--- src/rtl/vga_board_renderer.sv ---
// Pixel stage after the VGA timing controller: draws a 3x3 game board with marks and a cursor.
// Optional macro GRID_LINES_EN adds 4 px white grid lines on every cell edge.
`timescale 1ns/1ps
module vga_board_renderer #(
   parameter int H_ACT_START = 144,
   parameter int V_ACT_START = 35,
   parameter int H_ACT       = 640,
   parameter int V_ACT       = 480,
   parameter int BOARD_X0    = 80,
   parameter int CELL        = 160
) (
   input  logic        clk,
   input  logic        rst,
   input  logic [15:0] h_count,
   input  logic [15:0] v_count,
   input  logic        hsync_in,
   input  logic        vsync_in,
   input  logic        btn_up,
   input  logic        btn_down,
   input  logic        btn_left,
   input  logic        btn_right,
   input  logic        btn_sel,
   output logic [7:0]  red,
   output logic [7:0]  green,
   output logic [7:0]  blue,
   output logic        hsync_out,
   output logic        vsync_out,
   output logic        frame_tick
);

   localparam logic [15:0] H_LO  = 16'(H_ACT_START);
   localparam logic [15:0] H_HI  = 16'(H_ACT_START + H_ACT);
   localparam logic [15:0] V_LO  = 16'(V_ACT_START);
   localparam logic [15:0] V_HI  = 16'(V_ACT_START + V_ACT);
   localparam logic [9:0]  H_OFF = 10'(H_ACT_START);
   localparam logic [9:0]  V_OFF = 10'(V_ACT_START);
   localparam logic [9:0]  X_LO  = 10'(BOARD_X0);
   localparam logic [9:0]  X_HI  = 10'(BOARD_X0 + 3 * CELL);
   localparam logic [9:0]  C1    = 10'(CELL);
   localparam logic [9:0]  C2    = 10'(2 * CELL);
`ifdef GRID_LINES_EN
   localparam int          LINE_W = 4;
   localparam logic [9:0]  LW     = 10'(LINE_W);
   localparam logic [9:0]  EDGE   = 10'(3 * CELL - LINE_W);
`endif

   localparam logic [1:0]  CELL_EMPTY = 2'b00;
   localparam logic [1:0]  CELL_P1    = 2'b01;
   localparam logic [1:0]  CELL_P2    = 2'b10;

   localparam logic [23:0] RGB_BLACK = 24'h000000;
   localparam logic [23:0] RGB_EMPTY = 24'h202020;
   localparam logic [23:0] RGB_P1    = 24'hFF0000;
   localparam logic [23:0] RGB_P2    = 24'h0000FF;
`ifdef GRID_LINES_EN
   localparam logic [23:0] RGB_WHITE = 24'hFFFFFF;
`endif
   localparam logic [7:0]  CURSOR_G  = 8'h80;

   function automatic logic [3:0] cell_index(input logic [1:0] r, input logic [1:0] c);
      return 4'(r) * 4'd3 + 4'(c);
   endfunction

   logic       frame_start;
   logic       s1_active;
   logic       s1_hsync;
   logic       s1_vsync;
   logic       s1_start;
   logic [9:0] s1_x;
   logic [9:0] s1_y;

   assign frame_start = (h_count == 16'd0) && (v_count == 16'd0);

   // Stage 1: active-window decode and conversion to active-area coordinates.
   always_ff @(posedge clk) begin
      if (rst) begin
         s1_active <= 1'b0;
         s1_x      <= '0;
         s1_y      <= '0;
         s1_hsync  <= 1'b0;
         s1_vsync  <= 1'b0;
         s1_start  <= 1'b0;
      end else begin
         s1_active <= (h_count >= H_LO) && (h_count < H_HI) &&
                      (v_count >= V_LO) && (v_count < V_HI);
         s1_x      <= h_count[9:0] - H_OFF;
         s1_y      <= v_count[9:0] - V_OFF;
         s1_hsync  <= hsync_in;
         s1_vsync  <= vsync_in;
         s1_start  <= frame_start;
      end
   end

   logic [1:0] cells [0:8];
   logic [1:0] cur_col;
   logic [1:0] cur_row;
   logic       player;
   logic       pend_up;
   logic       pend_down;
   logic       pend_left;
   logic       pend_right;
   logic       pend_sel;

   logic [9:0] bx;
   logic       in_board;
   logic [1:0] col;
   logic [1:0] row;
   logic [3:0] pix_idx;
   logic       on_cursor;
   logic [23:0] pix_rgb;

   assign bx        = s1_x - X_LO;
   assign in_board  = (s1_x >= X_LO) && (s1_x < X_HI);
   assign col       = (bx < C1) ? 2'd0 : (bx < C2) ? 2'd1 : 2'd2;
   assign row       = (s1_y < C1) ? 2'd0 : (s1_y < C2) ? 2'd1 : 2'd2;
   assign pix_idx   = cell_index(row, col);
   assign on_cursor = (col == cur_col) && (row == cur_row);

`ifdef GRID_LINES_EN
   logic [9:0] lx;
   logic [9:0] ly;
   logic       on_grid;

   assign lx      = bx - ((col == 2'd0) ? 10'd0 : (col == 2'd1) ? C1 : C2);
   assign ly      = s1_y - ((row == 2'd0) ? 10'd0 : (row == 2'd1) ? C1 : C2);
   assign on_grid = (lx < LW) || (ly < LW) || (bx >= EDGE) || (s1_y >= EDGE);
`endif

   // Grid lines win over everything; the cursor only retints the green channel of a cell.
   always_comb begin
      pix_rgb = RGB_BLACK;
      if (s1_active && in_board) begin
         case (cells[pix_idx])
            CELL_P1: pix_rgb = RGB_P1;
            CELL_P2: pix_rgb = RGB_P2;
            default: pix_rgb = RGB_EMPTY;
         endcase
         if (on_cursor) pix_rgb[15:8] = CURSOR_G;
`ifdef GRID_LINES_EN
         if (on_grid) pix_rgb = RGB_WHITE;
`endif
      end
   end

   always_ff @(posedge clk) begin
      if (rst) begin
         red        <= '0;
         green      <= '0;
         blue       <= '0;
         hsync_out  <= 1'b0;
         vsync_out  <= 1'b0;
         frame_tick <= 1'b0;
      end else begin
         red        <= pix_rgb[23:16];
         green      <= pix_rgb[15:8];
         blue       <= pix_rgb[7:0];
         hsync_out  <= s1_hsync;
         vsync_out  <= s1_vsync;
         frame_tick <= s1_start;
      end
   end

   logic       go_up;
   logic       go_down;
   logic       go_left;
   logic       go_right;
   logic       go_sel;
   logic [1:0] next_col;
   logic [1:0] next_row;
   logic [3:0] sel_idx;
   logic       sel_ok;

   // A pulse landing on the apply cycle itself is merged in so it is not lost.
   assign go_up    = pend_up    | btn_up;
   assign go_down  = pend_down  | btn_down;
   assign go_left  = pend_left  | btn_left;
   assign go_right = pend_right | btn_right;
   assign go_sel   = pend_sel   | btn_sel;

   always_comb begin
      next_row = cur_row;
      next_col = cur_col;
      if (go_up && !go_down && cur_row != 2'd0)
         next_row = cur_row - 2'd1;
      else if (go_down && !go_up && cur_row != 2'd2)
         next_row = cur_row + 2'd1;
      if (go_left && !go_right && cur_col != 2'd0)
         next_col = cur_col - 2'd1;
      else if (go_right && !go_left && cur_col != 2'd2)
         next_col = cur_col + 2'd1;
   end

   assign sel_idx = cell_index(next_row, next_col);
   assign sel_ok  = go_sel && (cells[sel_idx] == CELL_EMPTY);

   // Board state only changes at the top of a frame so a frame never shows two board states.
   always_ff @(posedge clk) begin
      if (rst) begin
         pend_up    <= 1'b0;
         pend_down  <= 1'b0;
         pend_left  <= 1'b0;
         pend_right <= 1'b0;
         pend_sel   <= 1'b0;
         cur_col    <= 2'd1;
         cur_row    <= 2'd1;
         player     <= 1'b0;
         for (int i = 0; i < 9; i++) cells[i] <= CELL_EMPTY;
      end else if (frame_start) begin
         pend_up    <= 1'b0;
         pend_down  <= 1'b0;
         pend_left  <= 1'b0;
         pend_right <= 1'b0;
         pend_sel   <= 1'b0;
         cur_col    <= next_col;
         cur_row    <= next_row;
         if (sel_ok) begin
            cells[sel_idx] <= player ? CELL_P2 : CELL_P1;
            player         <= ~player;
         end
      end else begin
         pend_up    <= go_up;
         pend_down  <= go_down;
         pend_left  <= go_left;
         pend_right <= go_right;
         pend_sel   <= go_sel;
      end
   end

endmodule

--- config.mk ---
export PLATFORM = asap7
export DESIGN_NAME = vga_board_renderer
export DESIGN_NICKNAME = d
export VERILOG_FILES = /design/src/rtl/vga_board_renderer.sv
export SDC_FILE = /design/constraint.sdc
export NUM_CORES = 1
export LEC_CHECK = 0
export BUFFER_PORTS_ARGS = -buffer_cell BUFx2_ASAP7_75t_R
export CAP_MARGIN = 20
export CORE_MARGIN = 1.2
export CORE_UTILIZATION = 43
export CORNER = BC
export CTS_CLUSTER_SIZE = 25
export DETAILED_ROUTE_END_ITERATION = 10
export PLACE_DENSITY_LB_ADDON = 0.2
export RECOVER_POWER = 100
export SYNTH_ARGS = -nofsm -noshare
export SYNTH_HDL_FRONTEND = slang
export SYNTH_SLANG_ARGS = --single-unit
--- constraint.sdc ---
# times in ps, capacitances in fF
create_clock -name clk -period 432 [get_ports clk]
set_input_delay 86.4 -clock clk [delete_from_list [all_inputs] [get_ports clk]]
set_output_delay 86.4 -clock clk [all_outputs]
set_load 10 [all_outputs]
==> results_dict.tcl, run 1 <==
set metrics [dict create \
    status "finished, final reports clean" \
    crit_family "simple AND/OR/NAND/NOR gates" \
    finalCritPeriodShare 0.8021 \
    synth_ff_type "DFFHQNx1" \
    ir_worst_vdd_uv 3459 \
    slowest_delay_ps 63 \
    cts_buffer_depth 2 \
    syn_area_per_cell_sq_um 0.1239 \
    m3_wirelength_microns 531 \
    power_density_nw_per_um2 8632 \
    area_growth_pct 11.29 \
    wl_m4_microns 98 \
    yosysWarnings 3 \
    die_h_microns 13.67 \
    cts_tree "built" \
    wl_per_cell_microns 1.918 \
    synth.top_cell.area_share 0.3202 \
    synthDistinctLibCells 38 \
    stdcell_area_sq_um 60.81 \
    async_flop_share 0 \
    drt-m2-wl_microns 440 \
    ys_seq_area_frac 0.3202 \
    netlist_top_cells_area "DFFHQNx1 (32%), AND2x2 (7.2%), INVx1 (4.2%)" \
    first_pass_iters 4 \
    total_power_mw 0.5249 \
    max_slew_margin 0.7512 \
    fillerInstances 656 \
    cts_root_buf "BUFx4" \
    fin_setup_tns_ps 0 \
    hpwl_microns 882.7 \
    drive_gt1_frac 0.3780 \
    max-cap-violations 0 \
    setup_viol 0 \
    routed_wirelength_microns 1101 \
    setup_slack_ps 85.48 \
    n_antenna_cell 0 \
    vias 3943 \
    crit_arrival_ps 383 \
    startpoint_type "register" \
    hold_viol 0 \
    drc 0 \
    overflow 0 \
    grt_pass1_vias 3814 \
    slew_violations 0 \
    synthTopCellsByCount "DFFHQNx1 (60), INVx1 (52), AND2x2 (45), BUFx2 (28), AND3x1 (25)" \
    finalNetCount 529 \
    cp_max_fo 12 \
    cts_sinks 60 \
    fin_crit_ps 346.5 \
    place_congestion 0.5590 \
    die_area_sq_um 187.0 \
    dp_slack_ps 65.70 \
    synth_area_sq_um 54.65 \
    die_x_microns 13.67 \
    worst_pin_slew_ps 79.62 \
    vias_per_cell 6.869 \
    path_class "reg2reg" \
    cts_max_level 3 \
    holdBufCountCts 0 \
    fp-row-count 41 \
    rsz0062_at_grt "no" \
    cp-end-kind "register" \
    grt_pass1_wl_microns 1765 \
    cp.required_ps 469 \
    clkSlewWorstSetupHoldPaths_ps 15 \
    postRouteAntennaNets 0 \
    postPlaceCellArea_sq_um 59.37 \
    fmax_mhz 2886 \
    grt.total_usage 0.07479 \
    clock_skew_ps 3.196 \
    total_leakage_power_nw 38.19 \
    critPathBufInv 1 \
    cts_resized 0 \
    grt_max_degree 34 \
    cts_setup_buffers 0 \
    coreArea_sq_um 123.7 \
    critPathSlowestCell "DFFHQNx1" \
    ioPinCount 68 \
    initial_core_util 0.4416 \
    cp_cell_sequence "INVx2 -> OA211x2 -> OR3x1 -> OA211x2 -> OR3x1 -> AND4x1 -> OAI21x1 -> AND5x1 -> AND2x2 -> AO32x1" \
    insertion_delay_ps 47 \
    yosysMostFrequentCell "DFFHQNx1" \
    syn_inst 441 \
    min_path_type "reg2reg" \
    synth_top_cell_by_area "DFFHQNx1" \
    drt_iter0_drc 132 \
    synth_seq_cells 60 \
    port_buffers 61 \
    cts_made_buffers 9 \
]
## kinds of logic after synthesis
kind of cell           synth area share
AO/OA/AOI/OAI                    0.2756
XOR/XNOR                        0.03228
flip-flops                       0.3202
buffers and inverters           0.08965
AND/OR/NAND/NOR                  0.2815
other                         0.0008004
## per-layer routing
metal | track usage | share of wire
M2 | 0.1639 | 0.40
M3 | 0.1491 | 0.48
M4 | 0.03378 | 0.089
M5 | 0.01881 | 0.027
M6 | 0 | 0
M7 | 0 | 0
## cells in the final DEF (no fill, tap or decap), types with 11 or more instances in the layout
master / n
NOR2x1: 12
NAND2x1: 24
OA211x2: 16
OAI21x1: 15
INVx1: 52
AND2x2: 45
AOI21x1: 14
AND4x1: 13
AND3x1: 25
AO21x1: 22
BUFx2: 66
OR4x1: 11
OR3x1: 12
DFFHQNx1: 60
OA21x2: 15
## flip-flops by register name, summed over array words and instances (netlist names), 2 cells and up
name     cells
blue         2
cells       26
cur_col      2
cur_row      2
green        2
red          2
s1_x         6
s1_y         5
## per-stage QoR
| step | std cells | util | hold slack, ps |
|---|---|---|---|
| detailed placement | 559 | 0.4798 | 33.31 |
| CTS | 574 | 0.4946 | 32.24 |
| finish | 574 | 0.4915 | 31.85 |
| global placement | 559 | 0.4798 | 33.03 |
| global route | 574 | 0.4915 | 32.45 |
| floorplan | 446 | - | 32.84 |
## final timing paths
path	from	to	slack (ps)	cells after the start
max reg2reg	cur_row[1]	cells[3][0]	85	10
min reg2reg	s1_vsync	vsync_out	32	1
max	cur_row[1]	cells[3][0]	85	10
min	s1_vsync	vsync_out	32	1
## layout make-up
type,instances,area (sq um),share of cell area
Tie cell,6,0.2624,0.004316
Multi-Input combinational cell,294,31.84,0.5236
Timing Repair Buffer,63,4.593,0.07552
Tap cell,82,2.391,0.03932
Sequential cell,60,17.50,0.2877
Clock buffer,15,1.837,0.03021
Inverter,54,2.391,0.03932
## report_power, final
group	internal, mW	leakage [nW]	switching (mW)
registers	0.213	9.46	0.00419
clock network	0.105	1.50	0.0735
logic	0.0581	27.2	0.0713
Power figures use the tool's default switching activity.
==> inputs of run 2 (changes only) <==
--- a/config.mk
+++ b/config.mk
@@ -5,6 +5,7 @@
 export SDC_FILE = /design/constraint.sdc
 export NUM_CORES = 1
 export LEC_CHECK = 0
+export ABC_AREA = 1
 export BUFFER_PORTS_ARGS = -buffer_cell BUFx2_ASAP7_75t_R
 export CAP_MARGIN = 20
 export CORE_MARGIN = 1.2
==> constraint.sdc (replaced) <==
# times in ps, capacitances in fF
create_clock -name clk -period 340 [get_ports clk]
set_input_delay 68 -clock clk [delete_from_list [all_inputs] [get_ports clk]]
set_output_delay 68 -clock clk [all_outputs]
set_load 10 [all_outputs]
==> results_dict.tcl, run 2 <==
set metrics [dict create \
    status "finished, final reports clean" \
    grt_pass1_wl_microns 2124 \
    cts_tree "built" \
    async_flop_share 0 \
    die_h_microns 14.72 \
    setup_viol 0 \
    ioPinCount 68 \
    cts_resized 0 \
    clock_power_share 0.297 \
    n_antenna_cell 0 \
    synthTopCellsByCount "INVx1 (74), NAND2x1 (72), OAI21x1 (65), DFFHQNx1 (60), AOI21x1 (53)" \
    postRouteAntennaNets 0 \
    p_int_mw 0.5284 \
    drive_gt1_frac 0.3274 \
    cp-end-kind "register" \
    synthDistinctLibCells 34 \
    fp-row-count 45 \
    ir_worst_vdd_uv 3368 \
    wl_per_cell_microns 1.671 \
    hold_viol 0 \
    power_switching_mw 0.3127 \
    slew_violations 0 \
    cts_made_buffers 9 \
    post-route-util 0.5282 \
    cp_max_fo 6 \
    mostFrequentLayoutCells "INVx1 (75), NAND2x1 (72), OAI21x1 (65)" \
    holdBufCountCts 0 \
    comb_power_share 0.378 \
    ys_seq_area_frac 0.2682 \
    fmax_mhz 3122 \
    hpwl_microns 1079 \
    layout_commonest_cell "INVx1" \
    max-cap-violations 0 \
    cp.required_ps 375 \
    synth_ff_type "DFFHQNx1" \
    cts_setup_buffers 0 \
    largest_reg_flops 26 \
    port_buffers 61 \
    startpoint_type "register" \
    finalCritPeriodShare 0.9420 \
    path_class "reg2reg" \
    worst_pin_slew_ps 127.8 \
    yosysWarnings 3 \
    rsz0062_at_grt "no" \
    dp_slack_ps -17.29 \
    setup_slack_ps 19.72 \
    coreArea_sq_um 148.9 \
    vias_per_cell 6.230 \
    cts_max_level 3 \
    stdcell_area_sq_um 78.67 \
    seq_power_share 0.325 \
    dpl.cell_count 746 \
    die_area_sq_um 216.6 \
    drt_iter0_drc 52 \
    top_register "cells" \
    syn_area_per_cell_sq_um 0.1175 \
    fin_crit_ps 320.3 \
    reg.largest.list "cells: 26 flops, s1_x: 6 flops, s1_y: 5 flops" \
    first_pass_iters 4 \
    synth_area_sq_um 65.23 \
    cts_root_buf "BUFx4" \
    overflow 0 \
    total_leakage_power_nw 49.87 \
    grt.total_usage 0.07701 \
    max_slew_margin 0.6007 \
    area_growth_pct 20.61 \
    grt_max_degree 22 \
    initial_core_util 0.4380 \
    syn_inst 555 \
    cp_cell_sequence "INVx1 -> NOR2x1 -> NAND2x1 -> NOR2x1 -> NAND2x1 -> INVx1 -> NOR2x1 -> NOR2x2 -> NOR2x1 -> NAND2x1 -> NAND2x1 -> OAI21x1 -> NAND3x1 -> NAND3x1 -> NOR3x2 -> NAND3x1 -> OAI21x1" \
    fillerInstances 802 \
    p_sw_frac 0.3717 \
    grt_pass1_vias 4659 \
    routed_wirelength_microns 1273 \
    clkSlewWorstSetupHoldPaths_ps 18 \
    slowest_delay_ps 42 \
    postPlaceCellArea_sq_um 76.46 \
    min_path_type "in2reg" \
    synth_top_cell_by_area "DFFHQNx1" \
    cts_sinks 60 \
    netlist_top_cells_area "DFFHQNx1 (27%), OAI21x1 (12%), NAND2x1 (9.7%)" \
    synth.top_cell.area_share 0.2682 \
    critPathSlowestCell "DFFHQNx1" \
    vias 4747 \
    clock_skew_ps 2.829 \
    crit_arrival_ps 355 \
    drc 0 \
    synth_seq_cells 60 \
    place_congestion 0.5538 \
    cts_buffer_depth 2 \
    insertion_delay_ps 48 \
    finalNetCount 708 \
    yosysMostFrequentCell "INVx1" \
    die_x_microns 14.72 \
    finalNonFillerCells 762 \
    power_density_nw_per_um2 10690 \
]
run 2: cell count changes in the layout (fill, tap and decap cells not counted), sizes merged, moves of 13 or more:
cell / change
AND4: -13
AO21: -19
BUF: +59
OA211: -16
INV: +30
AOI21: +39
NAND2: +54
OAI21: +50
NAND3: +15
NOR2: +47
run 2: kinds of logic after synthesis:
group,after synthesis,share of synthesized area
XOR/XNOR,5,0.01229
AO/OA/AOI/OAI,149,0.2667
AND/OR/NAND/NOR,230,0.3596
other,1,0.0006705
buffers and inverters,110,0.09253
flip-flops,60,0.2682
run 2: cell type report:
cell class	instances	area, sq um	area share
Clock inverter	5	0.6707	0.008525
Sequential cell	60	17.50	0.2224
Clock buffer	11	1.589	0.02020
Tie cell	6	0.2624	0.003336
Inverter	80	3.630	0.04615
Timing Repair Buffer	126	10.75	0.1366
Multi-Input combinational cell	384	41.66	0.5295
Tap cell	90	2.624	0.03336
run 2: metal layers:
metal,routed length [microns],vias to the layer above,track usage
M6,0,0,0
M3,622,188,0.1542
M7,0,-,0
M2,505,2502,0.1678
M5,61,0,0.03142
M1,-,2003,-
M4,84,54,0.02141
run 2: through the flow:
stage / setup TNS [ps] / hold WS [ps] / power, mW
finish: 0 / 27.98 / 0.8412
detailed placement: -420.2 / 33.37 / 0.6019
global route: 0 / 24.47 / 0.8686
global placement: -339.7 / 33.09 / 0.5997
floorplan: 0 / 32.84 / 0.5143
CTS: 0 / 26.45 / 0.8460
run 2: path summary, 6_finish.rpt:
check | end | slack, ps | from | cells past startpoint
min reg2reg | vsync_out | 33 | s1_vsync | 1
max | cells[10][0] | 20 | pend_right | 17
max reg2reg | cells[10][0] | 20 | pend_right | 17
min | s1_x[4] | 28 | h_count[4] | 2
run 2: power groups by stage:
stage                     sequential (mW)  combinational, mW  clock (mW)
after floorplan                     0.282              0.232           0
after global placement              0.283              0.317           0
after detailed placement            0.283              0.319           0
after CTS                           0.273              0.319       0.253
after global routing                0.273              0.333       0.263
final                               0.273              0.318       0.250
run 2: worst max-delay path: cells and delay by family, from the launching register on:
| family | cells | cell delay, ps |
|---|---|---|
| compound gates | 2 | 25 |
| flops | 1 | 42 |
| buf+inv | 2 | 20 |
| simple gates | 13 | 215 |
==> inputs of run 3 (changes only) <==
--- a/config.mk
+++ b/config.mk
@@ -5,7 +5,6 @@
 export SDC_FILE = /design/constraint.sdc
 export NUM_CORES = 1
 export LEC_CHECK = 0
-export ABC_AREA = 1
 export BUFFER_PORTS_ARGS = -buffer_cell BUFx2_ASAP7_75t_R
 export CAP_MARGIN = 20
 export CORE_MARGIN = 1.2
==> results_dict.tcl, run 3 (same netlist as run 1, synthesis figures left out) <==
set metrics [dict create \
    status "finished, final reports clean" \
    postPlaceCellArea_sq_um 60.74 \
    overflow 0 \
    drt-m2-wl_microns 434 \
    cp.required_ps 378 \
    max_slew_margin 0.7561 \
    r2r_setup_slack_ps 22 \
    ir_worst_vdd_uv 8242 \
    slowest_delay_ps 52 \
    fin_crit_ps 317.5 \
    m3_wirelength_microns 524 \
    n_antenna_cell 0 \
    total_leakage_power_nw 40.09 \
    grt_pass1_wl_microns 1752 \
    postRouteAntennaNets 0 \
    rsz0062_at_grt "no" \
    rr_startpoint "cur_row[0]" \
    cts_max_level 3 \
    grt_max_degree 34 \
    initial_core_util 0.4416 \
    drt_iter0_drc 129 \
    area_growth_pct 15.05 \
    critPathBufInv 3 \
    cts_resized 0 \
    path_depth 12 \
    worst_pin_slew_ps 78.05 \
    finalNetCount 544 \
    stdcell_area_sq_um 62.87 \
    grt.total_usage 0.07420 \
    cp_max_fo 11 \
    layout_commonest_cell "BUFx2" \
    routed_wirelength_microns 1094 \
    top_register "cells" \
    fin_setup_tns_ps 0 \
    wl_per_cell_microns 1.854 \
    cts_buffer_depth 2 \
    cts_sinks 60 \
    place_congestion 0.5751 \
    cts_root_buf "BUFx4" \
    fmax_mhz 3149 \
    port_buffers 61 \
    vias_per_cell 6.761 \
    die_h_microns 13.67 \
    crit_family "simple AND/OR/NAND/NOR gates" \
    drive_gt1_frac 0.3996 \
    holdBufCountCts 0 \
    coreArea_sq_um 123.7 \
    cts_tree "built" \
    clock_skew_ps 3.059 \
    hpwl_microns 888.2 \
    grt_pass1_vias 3804 \
    wl_m4_microns 105 \
    clkSlewWorstSetupHoldPaths_ps 17 \
    hold_viol 0 \
    slew_violations 0 \
    setup_viol 0 \
    r2r-end "cells[12][0]" \
    power_density_nw_per_um2 11350 \
    mostFrequentLayoutCells "BUFx2 (66), DFFHQNx1 (60), INVx1 (53)" \
    cts_made_buffers 9 \
    finalCritPeriodShare 0.9339 \
    startpoint_type "register" \
    fp-row-count 41 \
    die_x_microns 13.67 \
    ioPinCount 68 \
    first_pass_iters 4 \
    max-cap-violations 0 \
    reg.largest.list "cells: 26 flops, s1_x: 6 flops, s1_y: 5 flops" \
    largest_reg_flops 26 \
    cts_setup_buffers 0 \
    crit_arrival_ps 355 \
    cp-end-kind "register" \
    drc 0 \
    holdCritStartpoint "vsync_in" \
    vias 3989 \
    critPathSlowestCell "DFFHQNx1" \
    die_area_sq_um 187.0 \
    min_path_type "in2reg" \
    hold_end "s1_vsync" \
    path_class "reg2reg" \
    cp_cell_sequence "INVx1 -> AND3x1 -> OR3x1 -> OA211x2 -> OR3x1 -> BUFx4 -> AOI221x1 -> OAI21x1 -> AND5x2 -> BUFx3 -> AND3x1 -> AOI21x1" \
    hold_depth 2 \
    r2r_cells 12 \
    insertion_delay_ps 47 \
]
==> run 3: metal layers <==
metal	GRT usage	vias up	part of all wire
M1	-	1665	-
M2	0.1611	2105	0.40
M3	0.1481	194	0.48
M4	0.03486	25	0.096
M5	0.01881	0	0.027
M6	0	0	0
M7	0	-	0
==> run 3: worst max-delay path by stage <==
| stage | end | from |
|---|---|---|
| after floorplan | cells[6][0] | v_count[11] |
| after global placement | cells[12][0] | btn_up |
| after detailed placement | cells[12][0] | btn_up |
| after CTS | cells[12][1] | cur_row[0] |
| after global routing | cells[12][0] | cur_row[0] |
| final | cells[12][0] | cur_row[0] |
==> run 3: layout make-up <==
| type | instances | area, sq um |
|---|---|---|
| well taps | 82 | 2.391 |
| tie cells | 6 | 0.2624 |
| inverters | 54 | 2.377 |
| multi-input cells | 294 | 32.19 |
| clock buffers | 15 | 2.172 |
| repair buffers | 78 | 5.905 |
| clock inverters | 1 | 0.07290 |
| flip-flops and latches | 60 | 17.50 |
| fillers | 681 | 60.87 |
==> run 3: power breakdown <==
part	total [mW]	internal, mW	switching (mW)
clock network	0.266	0.164	0.102
registers	0.276	0.270	0.00539
logic	0.172	0.0795	0.0922
==> run 3: metrics by stage <==
step	hold slack [ps]	instances	util	setup WS, ps	power, mW
5_1_grt	28.37	590	0.5081	10.98	0.7318
6_report	31.46	590	0.5081	22.46	0.7134
2_1_floorplan	32.84	446	-	10.31	0.4263
3_5_place_dp	33.43	574	0.4909	-0.5527	0.4575
4_1_cts	30.47	590	0.5090	28.69	0.7171
3_3_place_gp	33.07	574	0.4909	3.051	0.4562
